==> src/rtl/ro_puf_pkg.sv <==
// Shared types and default sizing for the RO-PUF response engine, RO counter array and key generator.
package ro_puf_pkg;

  typedef enum logic [2:0] {
    IDLE,
    CLEAR,
    MEASURE,
    SETTLE,
    COMPARE,
    DONE
  } state_e;

  localparam int N_PAIRS_DEF    = 8;
  localparam int CNT_W_DEF      = 16;
  localparam int WINDOW_DEF     = 250;
  localparam int SETTLE_CYC_DEF = 4;
  localparam int MARGIN_DEF     = 4;

  // Counter width able to hold 0..v-1, never narrower than one bit.
  function automatic int cnt_width(input int v);
    return (v > 1) ? $clog2(v) : 1;
  endfunction

endpackage

==> src/rtl/ro_puf_resp_engine_if.sv <==
// Response handshake between the RO-PUF engine (master) and the key generator / helper-data logic (slave).
interface ro_puf_resp_engine_if #(
  parameter int N_PAIRS = ro_puf_pkg::N_PAIRS_DEF
) ();

  localparam int UCNT_W = $clog2(N_PAIRS + 1);

  logic                resp_valid;
  logic                resp_ready;
  logic [N_PAIRS-1:0]  resp;
  logic [N_PAIRS-1:0]  unstable;
  logic [UCNT_W-1:0]   unstable_cnt;

  modport master (
    output resp_valid,
    output resp,
    output unstable,
    output unstable_cnt,
    input  resp_ready
  );

  modport slave (
    input  resp_valid,
    input  resp,
    input  unstable,
    input  unstable_cnt,
    output resp_ready
  );

endinterface

==> src/rtl/ro_pair_cmp.sv <==
// Combinational comparison of one RO counter pair: response bit plus reliability flag.
module ro_pair_cmp #(
  parameter int CNT_W  = 16,
  parameter int MARGIN = 4
) (
  input  logic [CNT_W-1:0] up_i,
  input  logic [CNT_W-1:0] down_i,
  output logic             bit_o,
  output logic             unstable_o
);

  localparam logic [31:0] MARGIN_U = 32'(MARGIN);

  logic [CNT_W-1:0] gap_d;
  logic [31:0]      gap_ext_d;

  // Subtracting the smaller from the larger keeps the gap within CNT_W bits.
  always_comb begin
    bit_o      = (up_i >= down_i);
    gap_d      = bit_o ? (up_i - down_i) : (down_i - up_i);
    gap_ext_d  = 32'(gap_d);
    unstable_o = (gap_ext_d < MARGIN_U);
  end

endmodule

==> src/rtl/ro_puf_resp_engine.sv <==
// Measurement sequencer for N RO counter pairs; compares pairs serially and presents response + unstable mask.
module ro_puf_resp_engine
  import ro_puf_pkg::*;
#(
  parameter int N_PAIRS    = N_PAIRS_DEF,
  parameter int CNT_W      = CNT_W_DEF,
  parameter int WINDOW     = WINDOW_DEF,
  parameter int SETTLE_CYC = SETTLE_CYC_DEF,
  parameter int MARGIN     = MARGIN_DEF
) (
  input  logic                       clk,
  input  logic                       rst_n,
  input  logic                       start_i,
  input  logic [N_PAIRS*CNT_W-1:0]   up_cnt_i,
  input  logic [N_PAIRS*CNT_W-1:0]   down_cnt_i,
  output logic                       ro_clr_o,
  output logic                       ro_en_o,
  output logic                       busy_o,
  ro_puf_resp_engine_if.master       resp_if
);

  localparam int WIN_W  = cnt_width(WINDOW);
  localparam int SET_W  = cnt_width(SETTLE_CYC);
  localparam int IDX_W  = cnt_width(N_PAIRS);
  localparam int UCNT_W = $clog2(N_PAIRS + 1);

  localparam logic [WIN_W-1:0] WIN_LAST = WIN_W'(WINDOW - 1);
  localparam logic [SET_W-1:0] SET_LAST = SET_W'(SETTLE_CYC - 1);
  localparam logic [IDX_W-1:0] IDX_LAST = IDX_W'(N_PAIRS - 1);

  state_e               state_q;
  logic [WIN_W-1:0]     win_cnt_q;
  logic [SET_W-1:0]     set_cnt_q;
  logic [IDX_W-1:0]     idx_q;
  logic                 ro_clr_q;
  logic                 ro_en_q;
  logic                 busy_q;
  logic                 valid_q;
  logic [N_PAIRS-1:0]   resp_q;
  logic [N_PAIRS-1:0]   unstable_q;
  logic [UCNT_W-1:0]    ucnt_q;

  logic [CNT_W-1:0]     up_arr   [N_PAIRS];
  logic [CNT_W-1:0]     down_arr [N_PAIRS];
  logic                 cmp_bit_d;
  logic                 cmp_unst_d;

  for (genvar gi = 0; gi < N_PAIRS; gi++) begin : g_unpack
    assign up_arr[gi]   = up_cnt_i[gi*CNT_W +: CNT_W];
    assign down_arr[gi] = down_cnt_i[gi*CNT_W +: CNT_W];
  end

  // One shared comparator; the pair index walks it across all pairs during COMPARE.
  ro_pair_cmp #(
    .CNT_W  (CNT_W),
    .MARGIN (MARGIN)
  ) u_cmp (
    .up_i       (up_arr[idx_q]),
    .down_i     (down_arr[idx_q]),
    .bit_o      (cmp_bit_d),
    .unstable_o (cmp_unst_d)
  );

  // Outputs are assigned alongside each transition so they are registered decodes of the next state.
  always_ff @(posedge clk or negedge rst_n) begin
    if (!rst_n) begin
      state_q    <= IDLE;
      win_cnt_q  <= '0;
      set_cnt_q  <= '0;
      idx_q      <= '0;
      ro_clr_q   <= 1'b0;
      ro_en_q    <= 1'b0;
      busy_q     <= 1'b0;
      valid_q    <= 1'b0;
      resp_q     <= '0;
      unstable_q <= '0;
      ucnt_q     <= '0;
    end else begin
      case (state_q)
        IDLE: begin
          if (start_i) begin
            state_q    <= CLEAR;
            ro_clr_q   <= 1'b1;
            busy_q     <= 1'b1;
            resp_q     <= '0;
            unstable_q <= '0;
            ucnt_q     <= '0;
          end
        end
        CLEAR: begin
          state_q   <= MEASURE;
          ro_clr_q  <= 1'b0;
          ro_en_q   <= 1'b1;
          win_cnt_q <= '0;
        end
        MEASURE: begin
          if (win_cnt_q == WIN_LAST) begin
            state_q   <= SETTLE;
            ro_en_q   <= 1'b0;
            set_cnt_q <= '0;
          end else begin
            win_cnt_q <= win_cnt_q + 1'b1;
          end
        end
        SETTLE: begin
          if (set_cnt_q == SET_LAST) begin
            state_q <= COMPARE;
            idx_q   <= '0;
          end else begin
            set_cnt_q <= set_cnt_q + 1'b1;
          end
        end
        COMPARE: begin
          resp_q[idx_q]     <= cmp_bit_d;
          unstable_q[idx_q] <= cmp_unst_d;
          ucnt_q            <= ucnt_q + UCNT_W'(cmp_unst_d);
          if (idx_q == IDX_LAST) begin
            state_q <= DONE;
            valid_q <= 1'b1;
          end else begin
            idx_q <= idx_q + 1'b1;
          end
        end
        DONE: begin
          if (resp_if.resp_ready) begin
            state_q <= IDLE;
            valid_q <= 1'b0;
            busy_q  <= 1'b0;
          end
        end
        default: begin
          state_q  <= IDLE;
          ro_clr_q <= 1'b0;
          ro_en_q  <= 1'b0;
          busy_q   <= 1'b0;
          valid_q  <= 1'b0;
        end
      endcase
    end
  end

  assign ro_clr_o             = ro_clr_q;
  assign ro_en_o              = ro_en_q;
  assign busy_o               = busy_q;
  assign resp_if.resp_valid   = valid_q;
  assign resp_if.resp         = resp_q;
  assign resp_if.unstable     = unstable_q;
  assign resp_if.unstable_cnt = ucnt_q;

endmodule
==> src/flat_wrapper.sv <==
// flat-port wrapper written by rule: the top's interface ports become plain ports
module ro_puf_resp_engine_flat import ro_puf_pkg::*;
#(
  parameter int N_PAIRS    = N_PAIRS_DEF,
  parameter int CNT_W      = CNT_W_DEF,
  parameter int WINDOW     = WINDOW_DEF,
  parameter int SETTLE_CYC = SETTLE_CYC_DEF,
  parameter int MARGIN     = MARGIN_DEF
)
  (clk, rst_n, start_i, up_cnt_i, down_cnt_i, ro_clr_o, ro_en_o, busy_o, resp_if_resp_valid, resp_if_resp, resp_if_unstable, resp_if_unstable_cnt, resp_if_resp_ready);
  ro_puf_resp_engine_if #(.N_PAIRS(N_PAIRS)) resp_if_i ();
  input  logic clk;
  input  logic rst_n;
  input  logic start_i;
  input  logic [N_PAIRS*CNT_W-1:0] up_cnt_i;
  input  logic [N_PAIRS*CNT_W-1:0] down_cnt_i;
  output logic ro_clr_o;
  output logic ro_en_o;
  output logic busy_o;
  output wire logic [$bits(resp_if_i.resp_valid)-1:0] resp_if_resp_valid;
  output wire logic [$bits(resp_if_i.resp)-1:0] resp_if_resp;
  output wire logic [$bits(resp_if_i.unstable)-1:0] resp_if_unstable;
  output wire logic [$bits(resp_if_i.unstable_cnt)-1:0] resp_if_unstable_cnt;
  input wire logic [$bits(resp_if_i.resp_ready)-1:0] resp_if_resp_ready;
  assign resp_if_resp_valid = resp_if_i.resp_valid;
  assign resp_if_resp = resp_if_i.resp;
  assign resp_if_unstable = resp_if_i.unstable;
  assign resp_if_unstable_cnt = resp_if_i.unstable_cnt;
  assign resp_if_i.resp_ready = resp_if_resp_ready;
  ro_puf_resp_engine #(.N_PAIRS(N_PAIRS), .CNT_W(CNT_W), .WINDOW(WINDOW), .SETTLE_CYC(SETTLE_CYC), .MARGIN(MARGIN)) u_core (.clk(clk), .rst_n(rst_n), .start_i(start_i), .up_cnt_i(up_cnt_i), .down_cnt_i(down_cnt_i), .ro_clr_o(ro_clr_o), .ro_en_o(ro_en_o), .busy_o(busy_o), .resp_if(resp_if_i));
endmodule
==> config.mk <==
export PLATFORM = asap7
export DESIGN_NAME = ro_puf_resp_engine_flat
export DESIGN_NICKNAME = d
export VERILOG_FILES = /design/src/rtl/ro_puf_pkg.sv /design/src/rtl/ro_puf_resp_engine_if.sv /design/src/rtl/ro_pair_cmp.sv /design/src/rtl/ro_puf_resp_engine.sv /design/src/flat_wrapper.sv
export SDC_FILE = /design/constraint.sdc
export NUM_CORES = 1
export LEC_CHECK = 0
export BUFFER_PORTS_ARGS = -buffer_cell BUFx2_ASAP7_75t_R
export CAP_MARGIN = 5
export CORE_MARGIN = 2.5
export CORE_UTILIZATION = 40
export CORNER = WC
export DETAILED_ROUTE_END_ITERATION = 10
export PLACE_DENSITY = 0.64
export SETUP_SLACK_MARGIN = 20.0
export SLEW_MARGIN = 20
export SYNTH_ARGS = -nofsm -noshare
export SYNTH_HDL_FRONTEND = slang
export SYNTH_SLANG_ARGS = --single-unit
==> constraint.sdc <==
# times in ps, capacitances in fF
create_clock -name clk -period 1095 [get_ports clk]
set_input_delay 164.25 -clock clk [delete_from_list [all_inputs] [get_ports clk]]
set_output_delay 164.25 -clock clk [all_outputs]
set_load 2 [all_outputs]
==> impl_metrics.ini, run 1 <==
[sta]
finalHoldViolations = 0
tightest_slew_ps = 186
hold-worst-slack_ps = 84.5
post-route-min-period_ps = 1046
fin_setup_tns_ps = 0
drv_slew = 0
min_period_over_period = 0.955
rsz0062_at_grt = false
setup_viol = 0
fin_skew_ps = 4.82
max_freq_mhz = 956
maxSlewHeadroom = 0.419

[drt]
m3_length_mm = 1.55
postRouteAntennaNets = 0
vias = 9911
route.detailed.drc = 0
drt_pass1_iterations = 4
routed-wl-m4_um = 757
wire_per_inst_um = 2.87
via_per_inst = 7.55
drtIter0Drc = 276
wl_m2_mm = 1.21
wirelength_mm = 3.77

[worst_setup_path]
cp_cell_sequence = INVx2 -> BUFx2 -> OR3x1 -> OA22x2 -> OA211x2 -> XOR2x2 -> AND4x1 -> AND4x1 -> AO22x2 -> NOR2x2 -> OA211x2 -> OR5x1 -> NOR3x2 -> AND4x1 -> AO211x2
worst-path-buf-inv = 2
crit_required_ps = 1150
worst-setup-path-type = flip-flop to flip-flop
worstSetupStartpointType = flip-flop
cp_max_fo = 16
slowest_stage = DFFASRHQNx1
critical_path.max_stage_delay_ps = 130
worstPathArrival_ps = 1101
cp_top_family = simple AND/OR/NAND/NOR gates
end_kind = flip-flop
crit_path_frequent_cell = AND4x1

[synth]
async_flop_share = 1.00
avgSynthCellArea_um2 = 0.111
netlist.area_leader.share = 0.150
ys_ff_latch = 40
synth-warning-count = 1
synth-main-ff-cell = DFFASRHQNx1
yosys.cell_count.top_type = INVx1
synthTopCellsByArea = DFFASRHQNx1 (15%), AO21x1 (7.4%), AND2x2 (6.8%)
ys_types = 53
synth_top_cells_by_count = INVx1 (114), AO21x1 (85), AND2x2 (78)
yosysSeqAreaShare = 0.150
syn_area_um2 = 101
synth_top_area_cell = DFFASRHQNx1
synthCells = 905

[floorplan]
core_area_um2 = 248
dieHeight_um = 20.9
io-pin-count = 284
rows = 58
initial_core_util = 0.407
dieArea_um2 = 436
die_width_um = 20.9

[cells_and_area]
post-route-util = 0.499
final_nets = 1457
diodes = 0
drive_gt1_frac = 0.491
fill_cells = 1450
area_growth_pct = 22.5

[placed_design]
io_buffers = 283
globalplace.congestion = 0.613
place_hpwl_mm = 3.31

[clock_tree]
clk_latency_ps = 81
cts_made_buffers = 5
cts_hold_buf = 0
clock-root-buffer = BUFx4
cts_buffer_depth = 2
clock_sinks = 40
cts.clk_slew.worst_paths_ps = 37
htreeDepth = 2
postCtsSetupBuffers = 0
cts_tree = built

[global_routing]
groute.usage.overall = 0.0983
grt_pass1_wl_mm = 5.32
grt_max_degree = 52
grt-ovfl-total = 0
first_global_vias = 8888

[pwr]
p_leak_nw = 1370
peakVddDrop_mv = 2.21
power_density_mw_per_mm2 = 5660

[run_status]
outcome = finished, final reports clean

[min_path]
min_path_type = input port to asynchronous set/reset pin

[job]
drv_cap = 0
==> report_power, final <==
part / total, W / internal [W] / switching, W
Clock: 0.0000214 / 0.00000983 / 0.0000116
Sequential: 0.0000423 / 0.0000329 / 0.00000928
Combinational: 0.000636 / 0.000311 / 0.000323
==> cell families (layout without fill, tap and decap cells) <==
logic type	after synthesis	count (layout)	share of synthesized area
and+or+nand+nor	335	335	0.310
AOI/OAI and AO/OA	301	301	0.353
buffers and inverters	180	433	0.112
xor gates and xnor gates	40	40	0.0642
DFF	40	40	0.150
adders and majority gates	8	8	0.0104
other	1	40	0.000434
==> metal layers <==
metal | share of wire | vias to the layer above | track usage
M7 | 0 | - | 0
M6 | 0 | 0 | 0
M5 | 0.067 | 2 | 0.0383
M4 | 0.20 | 167 | 0.0878
M3 | 0.41 | 839 | 0.175
M2 | 0.32 | 5128 | 0.186
M1 | - | 3775 | -
==> stage by stage <==
stage	total power [W]	instance area, um2	std cells	setup slack, ps
5_1_grt	0.000728	124	1313	23.9
6_report	0.000700	124	1313	49.1
2_1_floorplan	0.000614	103	944	119
3_3_place_gp	0.000673	123	1306	55.8
3_5_place_dp	0.000674	123	1306	41.0
4_1_cts	0.000696	124	1313	35.7
==> timing repair <==
| action | CTS | global route |
|---|---|---|
| endpoints found under the hold margin | 0 | 0 |
| setup endpoints to repair | 0 | 8 |
| gates resized for setup | 0 | 4 |
==> state kept, by name (all words and copies together) (netlist names) <==
register and cells:
u_core.resp_if.unstable 8, u_core.state_q 3, u_core.resp_if.resp 8, u_core.ro_clr_o 1, u_core.ro_en_o 1, u_core.win_cnt_q 8, u_core.idx_q 3, u_core.resp_if.resp_valid 1
u_core.busy_o 1, u_core.set_cnt_q 2, u_core.resp_if.unstable_cnt 4
==> cell usage in the layout, fill, tap and decap left out, types with 24 or more instances in the layout <==
cell type and instances:
AO21x1 85, NOR2x1 31, BUFx2 303, TIEHIx1 40, OR3x1 47, DFFASRHQNx1 40, INVx1 114, AND2x2 78
OA21x2 29, NAND2x1 63, OR4x1 27, OR2x2 24, OA211x2 57
==> path summary, 6_finish.rpt <==
kind | from | endpoint | slack [ps] | cells past startpoint
setup reg to reg | u_core.idx_q[2] | u_core.resp_if.unstable_cnt[3] | 49 | 15
hold / removal | rst_n | u_core.ro_en_o | 84 | 1
setup / recovery | u_core.idx_q[2] | u_core.resp_if.unstable_cnt[3] | 49 | 15
min in group clk | u_core.busy_o | u_core.busy_o | 87 | 1
max in group asynchronous | rst_n | u_core.state_q[2] | 851 | 2
hold reg to reg | u_core.busy_o | u_core.busy_o | 87 | 1
==> area by class of cell <==
| class | instances | area, um2 | share of cell area |
|---|---|---|---|
| multi-input cells | 684 | 74.4 | 0.602 |
| repair buffers | 310 | 23.0 | 0.186 |
| flip-flops and latches | 40 | 15.2 | 0.123 |
| inverters | 116 | 5.13 | 0.0415 |
| well taps | 116 | 3.38 | 0.0274 |
| tie cells | 40 | 1.75 | 0.0142 |
| clock buffers | 6 | 0.714 | 0.00578 |
| clock inverters | 1 | 0.0875 | 0.000708 |
No activity file was read; power rests on OpenSTA's default activity.
==> run 2: changes to the inputs <==
--- a/config.mk
+++ b/config.mk
@@ -11,7 +11,7 @@
 export CORE_UTILIZATION = 40
 export CORNER = WC
 export DETAILED_ROUTE_END_ITERATION = 10
-export PLACE_DENSITY = 0.64
+export PLACE_DENSITY = 0.71
 export SETUP_SLACK_MARGIN = 20.0
 export SLEW_MARGIN = 20
 export SYNTH_ARGS = -nofsm -noshare
==> constraint.sdc (replaced) <==
# times in ps, capacitances in fF
create_clock -name clk -period 1095 [get_ports clk]
set_input_delay 219 -clock clk [delete_from_list [all_inputs] [get_ports clk]]
set_output_delay 219 -clock clk [all_outputs]
set_load 2 [all_outputs]
==> impl_metrics.ini, run 2 (synthesis gave the netlist of run 1 again) <==
[run_status]
outcome = finished, final reports clean

[floorplan]
core_area_um2 = 248
dieHeight_um = 20.9
initial_core_util = 0.407
dieArea_um2 = 436
die_width_um = 20.9
io-pin-count = 284
rows = 58

[drt]
via_per_inst = 7.73
postRouteAntennaNets = 0
wirelength_mm = 3.69
vias = 10059
route.detailed.drc = 0
wire_per_inst_um = 2.83
drtIter0Drc = 342
drt_pass1_iterations = 7

[cells_and_area]
final_nets = 1446
multiInputGateArea_um2 = 74.4
layout_common_cells = BUFx2 (292), INVx1 (114), AO21x1 (85), AND2x2 (78), NAND2x1 (63)
area_growth_pct = 21.7
diodes = 0
final_cells = 1302
drive_gt1_frac = 0.487
fill_cells = 1407
final_common_cell = BUFx2
seqCellArea_um2 = 15.2

[min_path]
hold_depth = 1
hold_end = u_core.resp_if.resp_valid
hp-start = u_core.resp_if.resp_valid
min_path_type = flip-flop to flip-flop

[placed_design]
place_worst_setup_slack_ps = 27.4
placedCellCount = 1295
io_buffers = 283
globalplace.congestion = 0.607
place_hpwl_mm = 3.20

[worst_setup_path]
reg2reg_to = u_core.resp_if.unstable_cnt[3]
worstSetupStartpointType = flip-flop
worst-r2r-cell-count = 16
worstPathArrival_ps = 1107
end_kind = flip-flop
worstSetupStartpoint = u_core.idx_q[1]
ff2ff_setup_slack_ps = 43
reg2reg_from = u_core.idx_q[1]
cp_max_fo = 25
worst-setup-path-type = flip-flop to flip-flop
crit_required_ps = 1150

[global_routing]
m3_usage = 0.172
first_global_vias = 9018
grt-ovfl-total = 0
top_usage_layer = M2
global_route.usage.m4 = 0.0741
grt_pass1_wl_mm = 5.28
groute.usage.overall = 0.0967
m2_usage = 0.186
grt_max_degree = 91

[clock_tree]
cts_made_buffers = 5
cts_tree = built
postCtsSetupBuffers = 0
clock-root-buffer = BUFx4
cts_hold_buf = 0
cts_buffer_depth = 2
clk_latency_ps = 82
cts.clk_slew.worst_paths_ps = 37
clock_sinks = 40
htreeDepth = 2

[sta]
rsz0062_at_grt = false
fin_ws_ps = 42.8
tightest_slew_ps = 249
min_period_over_period = 0.961
drv_slew = 0
fin_setup_tns_ps = 0
hold-worst-slack_ps = 87.7
fin_skew_ps = 5.30
maxSlewHeadroom = 0.221
finalHoldViolations = 0
max_freq_mhz = 950
setup_viol = 0
post-route-min-period_ps = 1052

[job]
drv_cap = 0

[pwr]
p_leak_nw = 1360
power_density_mw_per_mm2 = 5700
peakVddDrop_mv = 2.74
## run 2: cell count changes in the layout (fill, tap and decap cells not counted), sizes merged
cell	delta
BUF	-11
## run 2: final cells by class
| class | count | area share |
|---|---|---|
| Multi-Input combinational cell | 684 | 0.606 |
| Timing Repair Buffer | 299 | 0.180 |
| Sequential cell | 40 | 0.123 |
| Inverter | 116 | 0.0420 |
| Tap cell | 116 | 0.0275 |
| Tie cell | 40 | 0.0142 |
| Clock buffer | 6 | 0.00582 |
| Clock inverter | 1 | 0.000712 |
## run 2: per-stage QoR
step                      total power, W   util  cell area (um2)
after global placement          0.000668  0.492              122
after global routing            0.000724  0.496              123
final                           0.000700  0.496              123
after detailed placement        0.000670  0.492              122
after CTS                       0.000692  0.495              123
after floorplan                 0.000614      -              103
## run 2: per-layer routing
metal	vias to the layer above	routed length, um
M4	174	704
M3	880	1510
M7	-	0
M5	4	317
M1	3752	-
M6	2	0
M2	5247	1160
## run 2: how the worst max path moves through the flow
stage	endpoint	slack, ps	depth (start not counted)
3_5_place_dp	u_core.resp_if.unstable_cnt[3]	27	16
3_3_place_gp	u_core.resp_if.unstable_cnt[3]	37	16
4_1_cts	u_core.resp_if.unstable_cnt[3]	21	16
5_1_grt	u_core.resp_if.unstable_cnt[3]	22	15
6_report	u_core.resp_if.unstable_cnt[3]	43	16
2_1_floorplan	u_core.resp_if.unstable_cnt[0]	98	16
## run 2: critical path: stages (launching register included)
cell         delay [ps]
DFFASRHQNx1         104
BUFx3                58
INVx6                42
OR3x1                42
BUFx2                58
OAI22x1              29
OR4x1                90
XOR2x2               82
AND4x1               66
AND4x1               51
AO22x2               56
NOR2x2               50
OA211x2              62
OR5x1                87
NOR3x2               40
AND4x1               54
AO211x2              37
## run 2: what timing repair did
item                                    in CTS  in global routing
hold endpoints to repair                     0                  0
endpoints found under the setup margin       0                 12
gates resized for setup                      0                  5
## run 2: where the power goes
part | leakage, nW | internal, W | switching [W]
Clock | 13.9 | 0.00000983 | 0.0000115
Combinational | 1260 | 0.000310 | 0.000325
Sequential | 80.0 | 0.0000330 | 0.00000912
==> run 3: changes to the inputs <==
--- a/config.mk
+++ b/config.mk
@@ -5,13 +5,14 @@
 export SDC_FILE = /design/constraint.sdc
 export NUM_CORES = 1
 export LEC_CHECK = 0
-export BUFFER_PORTS_ARGS = -buffer_cell BUFx2_ASAP7_75t_R
+export ABC_AREA = 1
+export BUFFER_PORTS_ARGS = -buffer_cell BUFx4_ASAP7_75t_R
 export CAP_MARGIN = 5
 export CORE_MARGIN = 2.5
 export CORE_UTILIZATION = 40
 export CORNER = WC
 export DETAILED_ROUTE_END_ITERATION = 10
-export PLACE_DENSITY = 0.71
+export PLACE_DENSITY = 0.68
 export SETUP_SLACK_MARGIN = 20.0
 export SLEW_MARGIN = 20
 export SYNTH_ARGS = -nofsm -noshare
==> impl_metrics.ini, run 3 <==
[floorplan]
core_area_um2 = 331
dieArea_um2 = 546
rows = 67
io-pin-count = 284
die_width_um = 23.4
dieHeight_um = 23.4
initial_core_util = 0.407

[pwr]
p_int_w = 0.0000707
power_frac_comb = 0.667
peakVddDrop_mv = 0.463
p_seq_frac = 0.162
p_leak_nw = 1950
power.switching_w = 0.0000539
sw_frac_of_total = 0.426
power_frac_clock = 0.171
power_density_mw_per_mm2 = 779

[placed_design]
io_buffers = 283
globalplace.congestion = 0.595
place_hpwl_mm = 3.51

[sta]
rsz0062_at_grt = false
setup_viol = 0
fin_skew_ps = 5.21
hold-worst-slack_ps = 85.1
min_period_over_period = 0.945
tightest_slew_ps = 181
post-route-min-period_ps = 1035
fin_setup_tns_ps = 0
max_freq_mhz = 966
drv_slew = 0
finalHoldViolations = 0
maxSlewHeadroom = 0.433

[clock_tree]
cts_buffer_depth = 2
cts.clk_slew.worst_paths_ps = 34
clock-root-buffer = BUFx4
cts_made_buffers = 5
cts_hold_buf = 0
clk_latency_ps = 81
htreeDepth = 2
clock_sinks = 40
cts_tree = built

[worst_setup_path]
worst-r2r-cell-count = 22
reg2reg_to = u_core.resp_if.unstable_cnt[1]
critical_path.max_stage_delay_ps = 127
cp_top_family = simple AND/OR/NAND/NOR gates
crit_required_ps = 1150
cp_cell_sequence = BUFx6f -> BUFx12f -> NAND2x1 -> AOI21x1 -> OAI21x1 -> NAND2x1 -> XNOR2x2 -> NAND2x1 -> NOR2x1 -> INVx1 -> NOR2x1 -> NAND2x1 -> INVx1 -> OAI21x1 -> AOI21x1 -> OAI21x1 -> NOR2x1 -> NAND2x2 -> NOR2x2 -> NAND3x1 -> NOR2x1 -> NOR2x1
worstPathArrival_ps = 1090
worst-setup-path-type = flip-flop to flip-flop
worstSetupStartpointType = flip-flop
reg2reg_from = u_core.idx_q[0]
worst-path-buf-inv = 4
crit_path_frequent_cell = NOR2x1
cp_max_fo = 65
cp.depth = 22
ff2ff_setup_slack_ps = 60
slowest_stage = DFFASRHQNx1
end_kind = flip-flop

[min_path]
hold_depth = 1
min_path_type = flip-flop to flip-flop
hp-start = u_core.ro_en_o
hold_end = u_core.ro_en_o

[drt]
drtIter0Drc = 174
via_per_inst = 6.86
postRouteAntennaNets = 0
wire_per_inst_um = 2.41
wirelength_mm = 3.92
drt_pass1_iterations = 4
vias = 11188
route.detailed.drc = 0

[cells_and_area]
final_nets = 1756
diodes = 0
drive_gt1_frac = 0.294
area_growth_pct = 20.4
final_common_cell = BUFx4
layout_common_cells = BUFx4 (288), NAND2x1 (214), NOR2x1 (196), OAI21x1 (186), AOI21x1 (150)

[synth]
syn_area_um2 = 135
synth-warning-count = 1
avgSynthCellArea_um2 = 0.111
yosysSeqAreaShare = 0.112
synthTopCellsByArea = OAI21x1 (16%), NAND2x1 (14%), AOI21x1 (13%)
synth_top_area_cell = OAI21x1
synth_top_cells_by_count = NAND2x1 (214), NOR2x1 (196), OAI21x1 (186)
yosys.cell_count.top_type = NAND2x1
synth-main-ff-cell = DFFASRHQNx1
netlist.area_leader.share = 0.161
ys_types = 35
synthCells = 1218
ys_ff_latch = 40
async_flop_share = 1.00

[global_routing]
groute.usage.overall = 0.0860
grt_pass1_wl_mm = 5.91
grt-ovfl-total = 0
first_global_vias = 10780
grt_max_degree = 66

[job]
drv_cap = 0

[run_status]
outcome = finished, final reports clean
-- run 3: cell count changes after synthesis, sizes merged, moves of 19 or more --
cell | before | now
NOR2 | 33 | 217
NAND2 | 63 | 236
OAI21 | 16 | 186
AOI21 | 17 | 150
AO21 | 87 | 27
OA211 | 57 | 0
AND2 | 81 | 32
OR3 | 48 | 4
OA21 | 29 | 5
OR4 | 27 | 3
OR2 | 24 | 1
AND4 | 19 | 0
-- run 3: cell type report --
type / count / area, um2
Fill cell: 1832 / 169
Multi-Input combinational cell: 965 / 103
Timing Repair Buffer: 310 / 31.8
Sequential cell: 40 / 15.2
Inverter: 134 / 6.08
Tap cell: 134 / 3.91
Tie cell: 40 / 1.75
Clock buffer: 7 / 0.860
-- run 3: how the worst max path moves through the flow --
stage | start | end | slack [ps]
after CTS | u_core.idx_q[0] | u_core.resp_if.unstable_cnt[2] | 23
after global placement | u_core.idx_q[0] | u_core.resp_if.unstable_cnt[2] | 33
after detailed placement | u_core.idx_q[0] | u_core.resp_if.unstable_cnt[2] | 11
after floorplan | down_cnt_i[77] | u_core.resp_if.unstable_cnt[3] | 221
final | u_core.idx_q[0] | u_core.resp_if.unstable_cnt[1] | 60
after global routing | u_core.idx_q[0] | u_core.resp_if.unstable_cnt[1] | 22
-- run 3: metrics by stage --
| stage | setup slack (ps) | utilization | instance area [um2] | cells | total power, W |
|---|---|---|---|---|---|
| 3_3_place_gp | 33.5 | 0.486 | 161 | 1621 | 0.000105 |
| 4_1_cts | 23.4 | 0.489 | 162 | 1628 | 0.000127 |
| 3_5_place_dp | 11.2 | 0.486 | 161 | 1621 | 0.000105 |
| 5_1_grt | 21.5 | 0.490 | 162 | 1630 | 0.000132 |
| 6_report | 60.0 | 0.490 | 162 | 1630 | 0.000127 |
| 2_1_floorplan | 221 | - | 137 | 1257 | 0.0000774 |
-- run 3: cells by family (layout without fill, tap and decap cells) --
family,Yosys count,after routing,synth area share
buffers and inverters,212,451,0.125
DFF,40,40,0.112
other,1,40,0.000324
and+or+nand+nor,530,530,0.379
xor gates and xnor gates,37,37,0.0440
AOI/OAI and AO/OA,398,398,0.339
-- run 3: worst register-to-register path: stages, from the launching register on --
cell and delay, ps:
DFFASRHQNx1 127, BUFx6f 71, BUFx12f 68, NAND2x1 64, AOI21x1 25, OAI21x1 22
NAND2x1 53, XNOR2x2 82, NAND2x1 54, NOR2x1 45, INVx1 42, NOR2x1 34
NAND2x1 35, INVx1 20, OAI21x1 20, AOI21x1 18, OAI21x1 26, NOR2x1 27
NAND2x2 29, NOR2x2 39, NAND3x1 50, NOR2x1 35, NOR2x1 22
-- run 3: power by group through the flow --
stage | Clock [W] | Sequential (W) | Combinational, W
after CTS | 0.0000219 | 0.0000205 | 0.0000842
after detailed placement | 0 | 0.0000211 | 0.0000841
final | 0.0000217 | 0.0000205 | 0.0000843
after global placement | 0 | 0.0000211 | 0.0000836
after floorplan | 0 | 0.0000211 | 0.0000563
after global routing | 0.0000230 | 0.0000205 | 0.0000884
-- run 3: timing repair --
item | in CTS | in global routing
resized for setup | 3 | 3
setup endpoints to repair | 1 | 4
cloned | 0 | 0
setup buffers | 0 | 2
pin swaps | 0 | 1
-- run 3: metal layers --
| metal | vias up | routed length [um] | GRT usage |
|---|---|---|---|
| M1 | 4455 | - | - |
| M2 | 5843 | 1290 | 0.168 |
| M3 | 653 | 1680 | 0.156 |
| M4 | 225 | 606 | 0.0621 |
| M5 | 10 | 346 | 0.0380 |
| M6 | 2 | 0 | 0 |
| M7 | - | 0 | 0 |
